**config.mk**
```make
export PLATFORM = ihp-sg13g2
export DESIGN_NAME = decode_hazard_stage
export DESIGN_NICKNAME = d
export VERILOG_FILES = /design/src/rtl/simplerisc_pkg.sv /design/src/rtl/insn_field_decode.sv /design/src/rtl/decode_hazard_stage.sv
export SDC_FILE = /design/constraint.sdc
export NUM_CORES = 1
export LEC_CHECK = 0
export ABC_CLOCK_PERIOD_IN_PS = 1700
export BUFFER_PORTS_ARGS = -buffer_cell sg13g2_buf_2
export CORE_ASPECT_RATIO = 0.8
export CORE_UTILIZATION = 49
export CTS_CLUSTER_SIZE = 4
export DETAILED_ROUTE_END_ITERATION = 12
export PLACE_DENSITY = 0.78
export SYNTH_ARGS = -nofsm -noshare
export SYNTH_HDL_FRONTEND = slang
export SYNTH_HIERARCHICAL = 1
export SYNTH_SLANG_ARGS = --single-unit
```
**constraint.sdc**
```tcl
create_clock -name clk -period 1.7 [get_ports clk]
set_input_delay 0.255 -clock clk [delete_from_list [all_inputs] [get_ports clk]]
set_output_delay 0.255 -clock clk [all_outputs]
set_load 0.005 [all_outputs]
```
**src/rtl/simplerisc_pkg.sv**
```systemverilog
// Shared SimpleRISC definitions: opcodes, instruction field placement and the
// decoded-fields struct used by decode and (later) forwarding logic.
package simplerisc_pkg;

  localparam int OPC_W    = 5;
  localparam int IDX_W    = 8;  // widest register index the decoded struct can carry
  localparam int IBIT_OFS = 6;  // I bit sits at INSN_W-IBIT_OFS
  localparam int RD_OFS   = 7;  // rd msb sits at INSN_W-RD_OFS; rs1 and rs2 follow it

  typedef enum logic [OPC_W-1:0] {
    OP_ADD = 5'b00000, OP_SUB = 5'b00001, OP_MUL = 5'b00010, OP_DIV = 5'b00011,
    OP_MOD = 5'b00100, OP_CMP = 5'b00101, OP_AND = 5'b00110, OP_OR  = 5'b00111,
    OP_NOT = 5'b01000, OP_MOV = 5'b01001, OP_LSL = 5'b01010, OP_LSR = 5'b01011,
    OP_ASR = 5'b01100, OP_NOP = 5'b01101, OP_LD  = 5'b01110, OP_ST  = 5'b01111,
    OP_BEQ = 5'b10000, OP_BGT = 5'b10001, OP_B   = 5'b10010, OP_CALL = 5'b10011,
    OP_RET = 5'b10100
  } opcode_e;

  typedef struct packed {
    logic [IDX_W-1:0] rs1;
    logic [IDX_W-1:0] rs2;
    logic [IDX_W-1:0] rd;
    logic             rs1_en;
    logic             rs2_en;
    logic             wr_en;
    logic             flags_wr;
    logic             flags_rd;
    logic             illegal;
  } decode_t;

  // slot 0 = rd, 1 = rs1, 2 = rs2
  function automatic int field_msb(input int insn_w, input int reg_aw, input int slot);
    return insn_w - RD_OFS - slot * reg_aw;
  endfunction

endpackage

```
**src/rtl/insn_field_decode.sv**
```systemverilog
// Purely combinational SimpleRISC opcode decoder: register indices and
// read/write enables; unused indices are driven to 0.
module insn_field_decode
  import simplerisc_pkg::*;
#(
  parameter int INSN_W = 32,
  parameter int REG_AW = 4,
  parameter int RA_REG = 15
) (
  input  logic [INSN_W-1:0] insn,
  output decode_t           dec
);

  localparam logic [REG_AW-1:0] RA_IDX = REG_AW'(RA_REG);

  logic [OPC_W-1:0]  opc;
  logic              imm;
  logic [REG_AW-1:0] rd_f, rs1_f, rs2_f;
  logic              unused_insn;

  assign opc         = insn[INSN_W-1 -: OPC_W];
  assign imm         = insn[INSN_W-IBIT_OFS];
  assign rd_f        = insn[field_msb(INSN_W, REG_AW, 0) -: REG_AW];
  assign rs1_f       = insn[field_msb(INSN_W, REG_AW, 1) -: REG_AW];
  assign rs2_f       = insn[field_msb(INSN_W, REG_AW, 2) -: REG_AW];
  assign unused_insn = ^insn;

  function automatic logic [IDX_W-1:0] ext(input logic [REG_AW-1:0] v);
    return IDX_W'(v);
  endfunction

  always_comb begin
    // NOTE: the all-zero default keeps every struct field assigned on every
    // path, so no latch is inferred and unused indices read as 0.
    dec = '0;
    case (opc)
      OP_ADD, OP_SUB, OP_MUL, OP_DIV, OP_MOD, OP_AND, OP_OR, OP_LSL, OP_LSR, OP_ASR: begin
        dec.rs1_en = 1'b1;
        dec.rs1    = ext(rs1_f);
        dec.rs2_en = !imm;
        dec.rs2    = imm ? '0 : ext(rs2_f);
        dec.wr_en  = 1'b1;
        dec.rd     = ext(rd_f);
      end
      OP_CMP: begin
        dec.rs1_en   = 1'b1;
        dec.rs1      = ext(rs1_f);
        dec.rs2_en   = !imm;
        dec.rs2      = imm ? '0 : ext(rs2_f);
        dec.flags_wr = 1'b1;
      end
      OP_NOT, OP_MOV: begin
        dec.rs2_en = !imm;
        dec.rs2    = imm ? '0 : ext(rs2_f);
        dec.wr_en  = 1'b1;
        dec.rd     = ext(rd_f);
      end
      OP_LD: begin
        dec.rs1_en = 1'b1;
        dec.rs1    = ext(rs1_f);
        dec.wr_en  = 1'b1;
        dec.rd     = ext(rd_f);
      end
      OP_ST: begin  // the stored register lives in the rd field
        dec.rs1_en = 1'b1;
        dec.rs1    = ext(rs1_f);
        dec.rs2_en = 1'b1;
        dec.rs2    = ext(rd_f);
      end
      OP_BEQ, OP_BGT: dec.flags_rd = 1'b1;
      OP_CALL: begin
        dec.wr_en = 1'b1;
        dec.rd    = ext(RA_IDX);
      end
      OP_RET: begin
        dec.rs1_en = 1'b1;
        dec.rs1    = ext(RA_IDX);
      end
      OP_B, OP_NOP: ;
      default: dec.illegal = 1'b1;
    endcase
  end

endmodule

```
**src/rtl/decode_hazard_stage.sv**
```systemverilog
// SimpleRISC decode/issue stage with a shift-register RAW scoreboard.
// Optional DECODE_HAZARD_STATS_EN adds a saturating stall-cycle counter.
module decode_hazard_stage
  import simplerisc_pkg::*;
#(
  parameter int INSN_W    = 32,
  parameter int REG_AW    = 4,
  parameter int HAZ_DEPTH = 3,
  parameter int RA_REG    = 15
) (
  input  logic              clk,
  input  logic              rst,
  input  logic              in_valid,
  output logic              in_ready,
  input  logic [INSN_W-1:0] in_insn,
  input  logic              flush,
  output logic              out_valid,
  input  logic              out_ready,
  output logic [INSN_W-1:0] out_insn,
  output logic [REG_AW-1:0] out_rs1,
  output logic [REG_AW-1:0] out_rs2,
  output logic [REG_AW-1:0] out_rd,
  output logic              out_rs1_en,
  output logic              out_rs2_en,
  output logic              out_wr_en,
  output logic              out_flags_wr,
  output logic              out_flags_rd,
  output logic              out_illegal,
  output logic              hazard
`ifdef DECODE_HAZARD_STATS_EN
  ,
  output logic [15:0]       stall_cnt
`endif
);

  typedef struct packed {
    logic              valid;
    logic [REG_AW-1:0] dest;
    logic              flags_wr;
  } sb_entry_t;

  decode_t           dec;
  logic [REG_AW-1:0] s1, s2;
  logic              unused_dec;
  sb_entry_t         sb    [HAZ_DEPTH];
  sb_entry_t         track [HAZ_DEPTH+1];  // [0] = output register, [1..] = scoreboard
  logic              raw;

  insn_field_decode #(
    .INSN_W(INSN_W),
    .REG_AW(REG_AW),
    .RA_REG(RA_REG)
  ) u_decode (
    .insn(in_insn),
    .dec (dec)
  );

  assign s1         = dec.rs1[REG_AW-1:0];
  assign s2         = dec.rs2[REG_AW-1:0];
  assign unused_dec = ^dec;

  always_comb begin
    track[0].valid    = out_valid & out_wr_en;
    track[0].dest     = out_rd;
    track[0].flags_wr = out_valid & out_flags_wr;
    for (int i = 0; i < HAZ_DEPTH; i++) track[i+1] = sb[i];
  end

  always_comb begin
    raw = 1'b0;
    for (int i = 0; i <= HAZ_DEPTH; i++) begin
      raw |= (track[i].valid && ((dec.rs1_en && s1 == track[i].dest) ||
                                 (dec.rs2_en && s2 == track[i].dest)))
          || (dec.flags_rd && track[i].flags_wr);
    end
  end

  assign hazard   = in_valid & raw;
  assign in_ready = in_valid & ~raw & ~flush & (~out_valid | out_ready);

  // NOTE: the scoreboard is a handful of flops, not a RAM, so it is reset so
  // that no stale destination can raise a hazard after reset.
  always_ff @(posedge clk or posedge rst) begin
    if (rst) begin
      sb <= '{default: '0};
    end else if (out_ready) begin
      sb[0] <= (out_valid && !flush) ? track[0] : '0;
      for (int i = 1; i < HAZ_DEPTH; i++) sb[i] <= sb[i-1];
    end
  end

  // NOTE: non-blocking assignments here let every register sample the
  // pre-edge values of its neighbours regardless of statement order.
  always_ff @(posedge clk or posedge rst) begin
    if (rst) begin
      out_valid    <= 1'b0;
      out_insn     <= '0;
      out_rs1      <= '0;
      out_rs2      <= '0;
      out_rd       <= '0;
      out_rs1_en   <= 1'b0;
      out_rs2_en   <= 1'b0;
      out_wr_en    <= 1'b0;
      out_flags_wr <= 1'b0;
      out_flags_rd <= 1'b0;
      out_illegal  <= 1'b0;
    end else if (in_ready) begin
      out_valid    <= 1'b1;
      out_insn     <= in_insn;
      out_rs1      <= s1;
      out_rs2      <= s2;
      out_rd       <= dec.rd[REG_AW-1:0];
      out_rs1_en   <= dec.rs1_en;
      out_rs2_en   <= dec.rs2_en;
      out_wr_en    <= dec.wr_en;
      out_flags_wr <= dec.flags_wr;
      out_flags_rd <= dec.flags_rd;
      out_illegal  <= dec.illegal;
    end else if (flush || out_ready) begin
      out_valid <= 1'b0;
    end
  end

`ifdef DECODE_HAZARD_STATS_EN
  always_ff @(posedge clk or posedge rst) begin
    if (rst)                          stall_cnt <= '0;
    else if (hazard && ~&stall_cnt)   stall_cnt <= stall_cnt + 16'd1;
  end
`endif

endmodule

```
Word-level counts from Yosys, hierarchy flattened
Cells that the tools add are included.
{ "classes": {"addsub": 0, "mul": 0, "div": 0, "order_cmp": 0, "n_eq_ne": 28, "shift": 0, "mux": 13, "bitwise": 13, "reduce_logical": 37} }
{ "op_table": {"columns": ["cell", "count"], "rows": [
  ["5-bit by 4-bit == test with 1-bit output, second input constant", 8],
  ["13-bit OR reduction", 3],
  ["4-bit == test", 8],
  ["14-bit OR reduction", 2],
  ["5-bit == test, second input constant", 5],
  ["4-bit one-hot mux with 2 select lines", 3],
  ["21-bit OR reduction", 1],
  ["5-bit by 3-bit == test with 1-bit output, second input constant", 4],
  ["1-bit logical AND", 17],
  ["5-bit by 2-bit == test with 1-bit output, second input constant", 2],
  ["1-bit logical OR", 9],
  ["1-bit two-way mux", 7],
  ["1-bit bitwise AND", 6],
  ["6-bit two-way mux", 1],
  ["5-bit by 1-bit == test with 1-bit output, second input constant", 1],
  ["5-bit zero test", 1],
  ["4-bit two-way mux", 1],
  ["1-bit OR", 4],
  ["1-bit inverter", 3],
  ["1-bit zero test", 2],
  ["1-bit one-hot mux with 2 select lines", 1],
  ["2-bit nonzero test", 1],
  ["2-bit OR reduction", 1]
]} }
{ "totals": {"ff_bits": 69, "latch_bits": 0, "ramBits": 0, "romBits": 0, "in_bits": 37, "out_inout_bits": 53, "n_memories": 0} }

Logic depth before layout (Yosys ltp)
Gate-level depths: netlist of run 1.
{ "depth": {"depth_word": 16, "ltp_mapped": 12, "ltp_nobuf": 9} }

By module
The synthesis of run 1 kept the hierarchy.
{ "by_module_without_submodules": {"columns": ["module", "n_inst", "cells_per_inst", "area_per_inst_um2", "seq_area_each_um2"], "rows": [
  ["decode_hazard_stage", 1, 232, 5762.4, 3380.2],
  ["insn_field_decode", 1, 78, 667.6, 0.0]
]} }

Worst setup path before layout of run 1
No wires, ideal clock.
{ "synth_timing": {"kind": "input to register", "from": "in in_insn[30]", "to": "reg out_rs2[3]", "setup_ps": 123, "arrival_time_ps": 1705, "t_required_ps": 1577, "slack_ps": -128, "stages": 11, "path_buffers": 2, "path_cell_list": "nor2_2 > a21oi_1 > o21ai_1 > xor2_1 > nor3_1 > a22oi_1 > nand4_1 > nor4_2 > buf_8 > buf_16 > mux2_1"} }
{ "synth_rtl": {"columns": ["element", "line_no", "source"], "rows": [
  ["start: declaration", "decode_hazard_stage.sv:15", "input logic [INSN_W-1:0] in_insn,"],
  ["end signal: assignment", "decode_hazard_stage.sv:99", "out_rs2 <= '0;"],
  ["end signal: assignment", "decode_hazard_stage.sv:111", "out_rs2 <= s2;"],
  ["end: declaration", "decode_hazard_stage.sv:21", "output logic [REG_AW-1:0] out_rs2,"]
]} }

==> impl_metrics.csv, run 1 <==
group,metric,value,unit
sta,finalMaxSlewViolations,0,
cells_and_area,design_area,8710,µm²
sta,grt_setup_unrepaired,"yes",
grt,antenna_found_initial,0,
sta,clock.fmax,0.518,GHz
synthesis,avgSynthCellArea,21.3,µm²
routing,drc,0,
sta,hold_violations,0,
floorplanning,initial_core_util,50.9,%
placement,dp_hpwl,10.6,mm
clocking,clock-sinks,69,
sta,final.setup.worst_slack,-0.232,ns
floorplanning,die_x,162,µm
sta,finalCritPeriodShare,114,%
setup_path,crit_fanout,5,
synthesis,syn_nets,334,
placement,placedCellCount,460,
run,drv_cap,0,
routing,wl_per_cell,28.6,µm
cells_and_area,layout-drive-gt1-share,31.4,%
routing,wirelength,14.4,mm
power,power_density,542,nW/µm²
clocking,cts_max_level,4,
setup_path,cp-start-kind,"input pin",
clocking,clkSlewWorstSetupHoldPaths,0.03,ns
setup_path,critPathCaptureType,"output pin",
power,total_power,4.72,mW
clocking,clock-root-buffer,"buf_4",
sta,slew_headroom,89.9,%
routing,drt_first_pass_iters,4,
setup_path,path_class,"input pin to output pin",
hold_path,hold_path.class,"input pin to flop",
outcome,violations,"max-fanout violations, negative setup slack",
grt,grt_usage,8.73,%
grt,grt_pass1_wl,21.3,mm
sta,setup_viol,52,
setup_path,cp.required,1.44,ns
sta,period_needed,1.93,ns
sta,worstMarginPinSlew,0.253,ns
placement,io_buffers,89,
floorplanning,core,12500,µm²
power,ir_drop,8.43,mV
floorplanning,placementRows,26,
cells_and_area,fin_util,69.9,%
grt,grt_pass1_vias,3122,
floorplanning,die-area,22200,µm²
sta,drv_fanout,1,
floorplanning,nWellTaps,0,
placement,dpl_cell_area,7680,µm²
outcome,status,"finished with violations",
synthesis,syn_area,6340,µm²
setup_path,timing.critical_path.mode_cell,"buf_2",
clocking,holdBufCountCts,0,
synthesis,synthCells,297,
placement,place.gp.congestion,0.528,
cells_and_area,antenna_cells,0,
grt,grt_max_degree,17,
floorplanning,die_h,137,µm
cells_and_area,nets,531,
clocking,cts_max_path_buffers,2,
grt,grt_remaining_overflow,0,
clocking,cts_buffers,17,
power,power_leakage,319,nW
routing,vias_per_cell,5.94,
sta,clock_skew,0.00506,ns
cells_and_area,synthToLayoutAreaGrowth,37.4,%
setup_path,arrival,1.68,ns
synthesis,yosys_warnings,4,
sta,whs,0.113,ns
setup_path,crit_chain,"buf_16 -> nand2_2 -> o21ai_1 -> buf_2 -> o21ai_1 -> buf_2 -> buf_1 -> nor2b_1 -> nor4_1 -> a22oi_1 -> nand4_1 -> buf_2 -> nor4_2 -> buf_4 -> buf_8",
cells_and_area,layout.cells.non_filler,503,
routing,ant_nets,0,
clocking,cts_tree,"done",
setup_path,cp_slowest_cell,"buf_4",
routing,vias,2988,
setup_path,max_stage_delay,0.14,ns
floorplanning,pin_count,90,
routing,drt-initial-drc-count,200,
clocking,clk_latency,0.33,ns
-- placed cells by master, fill, tap and decap left out --
cell type	count
a21oi_1	6
a21oi_2	4
a22oi_1	6
and2_1	1
and3_1	5
and3_2	1
buf_1	67
buf_16	11
buf_2	98
buf_4	2
buf_8	27
dfrbpq_1	69
inv_1	27
inv_2	1
mux2_1	62
nand2_1	7
nand2_2	2
nand2b_1	5
nand3_1	15
nand4_1	3
nor2_1	6
nor2_2	4
nor2b_1	16
nor2b_2	4
nor3_1	5
nor3_2	2
nor4_1	2
nor4_2	2
o21ai_1	17
xnor2_1	6
xor2_1	20
-- flip-flops by register name, indices dropped and copies added (netlist names) --
signal / flops
out_valid: 1
out_insn: 32
out_rd: 4
out_rs2_en: 1
sb: 18
out_flags_rd: 1
out_rs1: 4
out_rs2: 4
out_rs1_en: 1
out_wr_en: 1
out_flags_wr: 1
out_illegal: 1
-- worst paths after layout --
path	startpoint	to	slack (ns)	depth (start not counted)
max in group asynchronous	rst	out_insn[10]	0.97	4
hold / removal	in_insn[9]	out_insn[9]	0.11	2
min in group asynchronous	rst	out_rd[2]	0.33	2
setup reg to reg	sb[13]	out_insn[27]	0.08	11
setup / recovery	in_insn[30]	in_ready	-0.23	15
hold reg to reg	sb[12]	sb[12]	0.31	2
-- routing by layer --
| layer | wire [µm] | vias up | GRT usage (%) |
|---|---|---|---|
| Metal1 | - | 1492 | - |
| Metal2 | 7580 | 1410 | 22.1 |
| Metal4 | 498 | 0 | 0.277 |
| Metal3 | 6290 | 86 | 13.7 |
| Metal5 | 0 | - | 0 |
-- worst max-delay path, delay by kind of cell --
kind / cells / cell delay (ns)
AO/OA/AOI/OAI: 3 / 0.28
buffers and inverters: 7 / 0.69
AND/OR/NAND/NOR: 5 / 0.46
-- layout make-up --
class | instances | area [µm²]
repair buffers | 188 | 2150
inverters | 17 | 94.3
clock buffers | 17 | 392
fillers | 527 | 3750
clock inverters | 11 | 59.9
flip-flops and latches | 69 | 3380
multi-input cells | 201 | 2630
-- where the power goes --
part           internal (mW)  switching (mW)  total (mW)
registers               2.56           0.138        2.70
clock network          0.727           0.458        1.19
logic                  0.518           0.313       0.830
total                   3.81           0.909        4.72
-- through the flow --
| stage | setup TNS, ns | setup WS [ns] |
|---|---|---|
| after floorplan | -5.77 | -0.117 |
| after global placement | -17.76 | -0.360 |
| after detailed placement | -21.03 | -0.427 |
| after CTS | -0.264 | -0.162 |
| after global routing | -7.58 | -0.316 |
| final | -3.66 | -0.232 |
-- repair_timing --
item                                    in CTS  in global routing
pin swaps                                   20                  5
endpoints found under the setup margin      51                 52
setup buffers                                9                  6
resized for setup                           21                 24
Power figures use the tool's default switching activity.
==> inputs of run 2 (changes only) <==
Settings changed: ABC_AREA set to 1, CORE_UTILIZATION 49 to 51, PLACE_DENSITY 0.78 to 0.79.
==> run 2 against run 1 <==
  * The flow still finishes with violations (max-fanout violations, negative setup slack)
  * Fmax is 9.1% lower
  * Clock skew is 0.0040 ns higher
  * Synthesized cell count is 60% higher
  * Worst setup slack worse by 0.19 ns
  * Utilization is 1.4 points higher
  * Routed wire length is 35% higher
  * Final area is 16% higher
  * Critical path type unchanged
  * Highest routed layer is now Metal5
==> impl_metrics.csv, run 2 <==
group,metric,value,unit
sta,final.setup.worst_slack,-0.426,ns
placement,place.gp.congestion,0.556,
cells_and_area,final_common_cell,"nand2_2",
sta,hold_violations,0,
clocking,clk_latency,0.34,ns
floorplanning,core,14200,µm²
sta,worstMarginPinSlew,0.333,ns
power,total_power,5.08,mW
setup_path,cp_slowest_cell,"nand3_1",
floorplanning,initial_core_util,52.0,%
grt,grt_pass1_vias,4271,
setup_path,cp-start-kind,"input pin",
floorplanning,die-area,24100,µm²
clocking,clkSlewWorstSetupHoldPaths,0.03,ns
grt,antenna_found_initial,0,
outcome,violations,"max-fanout violations, negative setup slack",
power,power_leakage,352,nW
cells_and_area,synthToLayoutAreaGrowth,37.1,%
outcome,status,"finished with violations",
grt,grt_usage,10.3,%
floorplanning,placementRows,28,
grt,grt_remaining_overflow,0,
routing,wl_metal2,9.90,mm
cells_and_area,largest_reg_flops,32,
cells_and_area,antenna_cells,0,
cells_and_area,reg.largest.list,"out_insn: 32 flops, sb: 18 flops",
power,ir_drop,12.5,mV
synthesis,syn_nets,512,
routing,vias_per_cell,6.15,
synthesis,yosys_warnings,4,
power,power_density,503,nW/µm²
routing,wl_metal4,1.44,mm
cells_and_area,top_register,"out_insn",
clocking,cts_max_level,4,
cells_and_area,final_cell_mix,"114 x nand2_2, 103 x buf_2, 100 x buf_1, 69 x dfrbpq_1, 51 x nand4_1",
routing,vias,4393,
routing,drc,0,
routing,routed-wl-metal3,8.01,mm
grt,grt_max_degree,17,
setup_path,max_stage_delay,0.16,ns
sta,fin_tns_setup,-11.33,ns
floorplanning,nWellTaps,0,
placement,dp_hpwl,13.1,mm
sta,setup_viol,53,
setup_path,crit_fanout,5,
setup_path,arrival,1.87,ns
sta,finalCritPeriodShare,125,%
run,drv_cap,0,
sta,drv_fanout,1,
clocking,cts_tree,"done",
placement,io_buffers,89,
floorplanning,die_x,169,µm
sta,period_needed,2.13,ns
setup_path,path_class,"input pin to output pin",
sta,finalMaxSlewViolations,0,
setup_path,crit_chain,"buf_16 -> nor2_2 -> inv_2 -> nand2_2 -> nand3_1 -> nand2_2 -> nor2_2 -> a21oi_2 -> buf_8 -> inv_8 -> o21ai_1 -> nor2_1 -> nand2_1 -> nand2_1 -> nand2_1 -> nand2_2 -> nor2b_2 -> nand3_1 -> buf_4 -> inv_2 -> buf_2",
synthesis,syn_area,7370,µm²
setup_path,cp.required,1.44,ns
routing,ant_nets,0,
sta,slew_headroom,86.7,%
cells_and_area,nets,742,
floorplanning,pin_count,90,
sta,grt_setup_unrepaired,"yes",
clocking,clock-root-buffer,"buf_4",
synthesis,avgSynthCellArea,15.5,µm²
setup_path,critPathCaptureType,"output pin",
clocking,clock-sinks,69,
clocking,cts_max_path_buffers,2,
sta,clock_skew,0.00904,ns
synthesis,synthCells,475,
grt,grt_pass1_wl,28.1,mm
cells_and_area,layout-drive-gt1-share,42.9,%
sta,clock.fmax,0.470,GHz
clocking,cts_buffers,17,
floorplanning,die_h,143,µm
routing,drt-initial-drc-count,370,
routing,wirelength,19.4,mm
routing,drt_first_pass_iters,4,
routing,wl_per_cell,27.1,µm
hold_path,hold_path.class,"input pin to flop",
[run 2: metal layers]
layer / GRT usage [%] / share of wire (%)
Metal2: 26.3 / 51
Metal3: 15.8 / 41
Metal4: 0.350 / 7.5
Metal5: 0 / 0.093
[run 2: cell type report]
class,instances,area [µm²]
repair buffers,239,2570
flip-flops and latches,69,3380
multi-input cells,341,3470
fillers,603,4060
clock inverters,11,59.9
clock buffers,17,392
inverters,37,240
[run 2: critical path, delay by kind of cell]
family,cells,cell delay (ns)
AOI/OAI and AO/OA,2,0.23
buffers and inverters,7,0.46
and+or+nand+nor,12,0.92
[run 2: final timing paths]
check | startpoint | to | slack, ns | depth (start not counted)
setup / recovery | in_insn[28] | in_ready | -0.43 | 21
hold / removal | in_insn[6] | out_insn[6] | 0.1 | 3
hold reg to reg | out_rs2[2] | out_rs2[2] | 0.28 | 2
setup reg to reg | out_rd[1] | out_rd[2] | 0.15 | 12
max in group asynchronous | rst | sb[13] | 0.99 | 4
min in group asynchronous | rst | out_insn[14] | 0.32 | 2
[run 2: what timing repair did]
action / 4_1_cts / 5_1_grt
hold buffers: 0 / 0
resized for setup: 47 / 57
hold endpoints to repair: 0 / 0
endpoints found under the setup margin: 53 / 53
pin swaps: 40 / 50
setup buffers: 50 / 14
[run 2: stage by stage]
| stage | cells | area (µm²) | util, % | hold WS (ns) | setup WS, ns |
|---|---|---|---|---|---|
| finish | 714 | 10100 | 71.3 | 0.0983 | -0.426 |
| global route | 714 | 10100 | 71.3 | 0.0673 | -0.524 |
| CTS | 707 | 9690 | 68.4 | 0.0944 | -0.299 |
| detailed placement | 637 | 8610 | 60.8 | 0.278 | -0.573 |
| global placement | 637 | 8610 | 60.8 | 0.276 | -0.514 |
| floorplan | 475 | 7400 | - | 0.268 | -0.239 |
[run 2: power breakdown]
part	switching, mW	internal [mW]
registers	0.162	2.58
logic	0.545	0.581
clock network	0.489	0.728
total	1.20	3.89
==> inputs of run 3 (changes only) <==
Settings changed: CORE_UTILIZATION 51 to 45, PLACE_DENSITY 0.79 to 0.7.
==> run 3 against run 2 <==
  * The flow still finishes with violations (max-fanout violations, negative setup slack)
  * Die area up 10%
  * Register-to-register slack improved by 0.10 ns
  * Via count decreased by 11%
  * Critical path depth did not move
  * Hold slack better by 0.040 ns
  * Total power up 14%
  * Sequential power hardly changed
  * Flip-flop and latch count did not move
  * First-iteration DRC count shrank 44%
  * Routed wire length fell by 10%
  * Final area decreased by 0.11%
  * Critical endpoint unchanged
  * Largest power group unchanged
  * Highest routed layer is now Metal4
==> impl_metrics.csv, run 3 (same netlist as run 2, synthesis figures left out) <==
group,metric,value,unit
cells_and_area,nets,712,
setup_path,cp.required,1.44,ns
floorplanning,die_x,178,µm
routing,wl_per_cell,25.5,µm
grt,grt_remaining_overflow,0,
routing,vias_per_cell,5.75,
power,p_int,4.55,mW
cells_and_area,antenna_cells,0,
clocking,clock-sinks,69,
power,ir_drop,16.9,mV
placement,io_buffers,89,
routing,drt_first_pass_iters,5,
power,p_comb_share,17.8,%
floorplanning,nWellTaps,0,
sta,slew_headroom,88.9,%
setup_path,critPathCaptureType,"output pin",
floorplanning,initial_core_util,47.2,%
clocking,cts_max_path_buffers,2,
sta,clock.fmax,0.482,GHz
cells_and_area,largest_reg_flops,32,
clocking,cts_buffers,17,
power,power_density,573,nW/µm²
clocking,cts_max_level,4,
setup_path,arrival,1.82,ns
sta,clock_skew,0.00627,ns
power,p_clk_share,34.8,%
cells_and_area,top_register,"out_insn",
routing,drt-initial-drc-count,208,
cells_and_area,regArea,3380,µm²
grt,grt_max_degree,17,
sta,finalMaxSlewViolations,0,
floorplanning,core,15600,µm²
grt,grt_usage,8.90,%
grt,antenna_found_initial,0,
cells_and_area,final_common_cell,"nand2_2",
placement,dpl_cell_area,8730,µm²
sta,worstMarginPinSlew,0.278,ns
clocking,clock-root-buffer,"buf_8",
cells_and_area,design_area,10100,µm²
setup_path,path_class,"input pin to output pin",
power,p_sw,1.24,mW
floorplanning,die_h,149,µm
hold_path,hold_path.class,"input pin to flop",
cells_and_area,synthToLayoutAreaGrowth,37.0,%
clocking,clkSlewWorstSetupHoldPaths,0.03,ns
sta,drv_fanout,1,
sta,setup_viol,53,
routing,wirelength,17.4,mm
placement,place.gp.congestion,0.568,
power,switching_share,21.4,%
power,power_leakage,428,nW
cells_and_area,multi_input_area,3430,µm²
sta,grt_setup_unrepaired,"yes",
setup_path,cp-start-kind,"input pin",
power,sequentialPowerShare,47.3,%
placement,dp_hpwl,13.3,mm
cells_and_area,fill_cells,804,
cells_and_area,final_cell_mix,"108 x nand2_2, 107 x buf_2, 74 x buf_1, 69 x dfrbpq_1, 51 x nand4_1",
outcome,violations,"max-fanout violations, negative setup slack",
sta,final.setup.worst_slack,-0.373,ns
sta,whs,0.139,ns
grt,grt_pass1_vias,4038,
grt,grt_pass1_wl,26.7,mm
cells_and_area,layout-drive-gt1-share,42.8,%
run,drv_cap,0,
clocking,cts_tree,"done",
floorplanning,pin_count,90,
routing,vias,3930,
floorplanning,placementRows,29,
clocking,clk_latency,0.29,ns
sta,period_needed,2.07,ns
sta,finalCritPeriodShare,122,%
routing,drc,0,
sta,hold_violations,0,
setup_path,crit_fanout,6,
outcome,status,"finished with violations",
cells_and_area,reg.largest.list,"out_insn: 32 flops, sb: 18 flops",
routing,ant_nets,0,
placement,place_ws,-0.541,ns
floorplanning,die-area,26600,µm²
[run 3: cell count changes in the layout (fill, tap and decap cells not counted), sizes merged]
cell  change
buf      -30
[run 3: area by class of cell]
class / count / area share [%]
inverters: 37 / 2.35
multi-input cells: 341 / 34.0
flip-flops and latches: 69 / 33.5
clock inverters: 11 / 0.593
repair buffers: 209 / 22.2
clock buffers: 17 / 7.42
[run 3: final timing paths]
check	startpoint	endpoint	slack [ns]	depth (start not counted)
setup / recovery	in_insn[29]	in_ready	-0.37	21
hold / removal	in_insn[5]	out_insn[5]	0.14	3
setup reg to reg	sb[13]	out_insn[15]	0.25	13
hold reg to reg	out_insn[15]	out_insn[15]	0.28	2
max in group asynchronous	rst	out_insn[17]	0.98	4
min in group asynchronous	rst	out_insn[8]	0.36	2
[run 3: what timing repair did]
item / CTS / global route
hold buffers: 0 / 0
setup endpoints to repair: 53 / 53
pin swaps: 54 / 20
resized for setup: 45 / 20
hold endpoints to repair: 0 / 0
setup buffers: 18 / 8
[run 3: power by group through the flow]
stage	clock (mW)	combinational (mW)	sequential, mW
2_1_floorplan	0	0.510	2.73
3_3_place_gp	0	0.900	2.75
3_5_place_dp	0	0.924	2.75
4_1_cts	2.03	0.994	2.74
5_1_grt	2.11	1.13	2.76
6_report	2.01	1.03	2.74
[run 3: routing by layer]
layer / routed length (µm) / track usage, % / up-vias / part of all wire, %
Metal1: - / - / 2024 / -
Metal2: 9090 / 21.3 / 1816 / 52
Metal3: 7900 / 14.9 / 90 / 45
Metal4: 452 / 0.0687 / 0 / 2.6
Metal5: 0 / 0 / - / 0
[run 3: metrics by stage]
stage                     total power, mW  TNS (ns)  util, %  instances
after global placement               3.65    -23.95     55.9        638
final                                5.78     -8.83     64.6        684
after global routing                 6.00    -14.31     64.6        684
after detailed placement             3.67    -27.11     55.9        638
after floorplan                      3.24     -7.28        -        475
after CTS                            5.76     -2.67     63.5        681
[run 3: worst max-delay path, stage by stage]
cell and delay (ns):
buf_8 0.07, inv_4 0.03, nand2_2 0.07, nand3_1 0.05
nand3_1 0.18, nand2_2 0.11, buf_1 0.09, nand3_1 0.08
nand2_2 0.13, inv_2 0.05, nor2_1 0.06, nor3_1 0.05
nand2_1 0.05, nand2_1 0.07, nand2_1 0.05, nand2_2 0.05
nor2b_2 0.07, nand3_1 0.10, buf_2 0.12, inv_2 0.03
buf_2 0.07
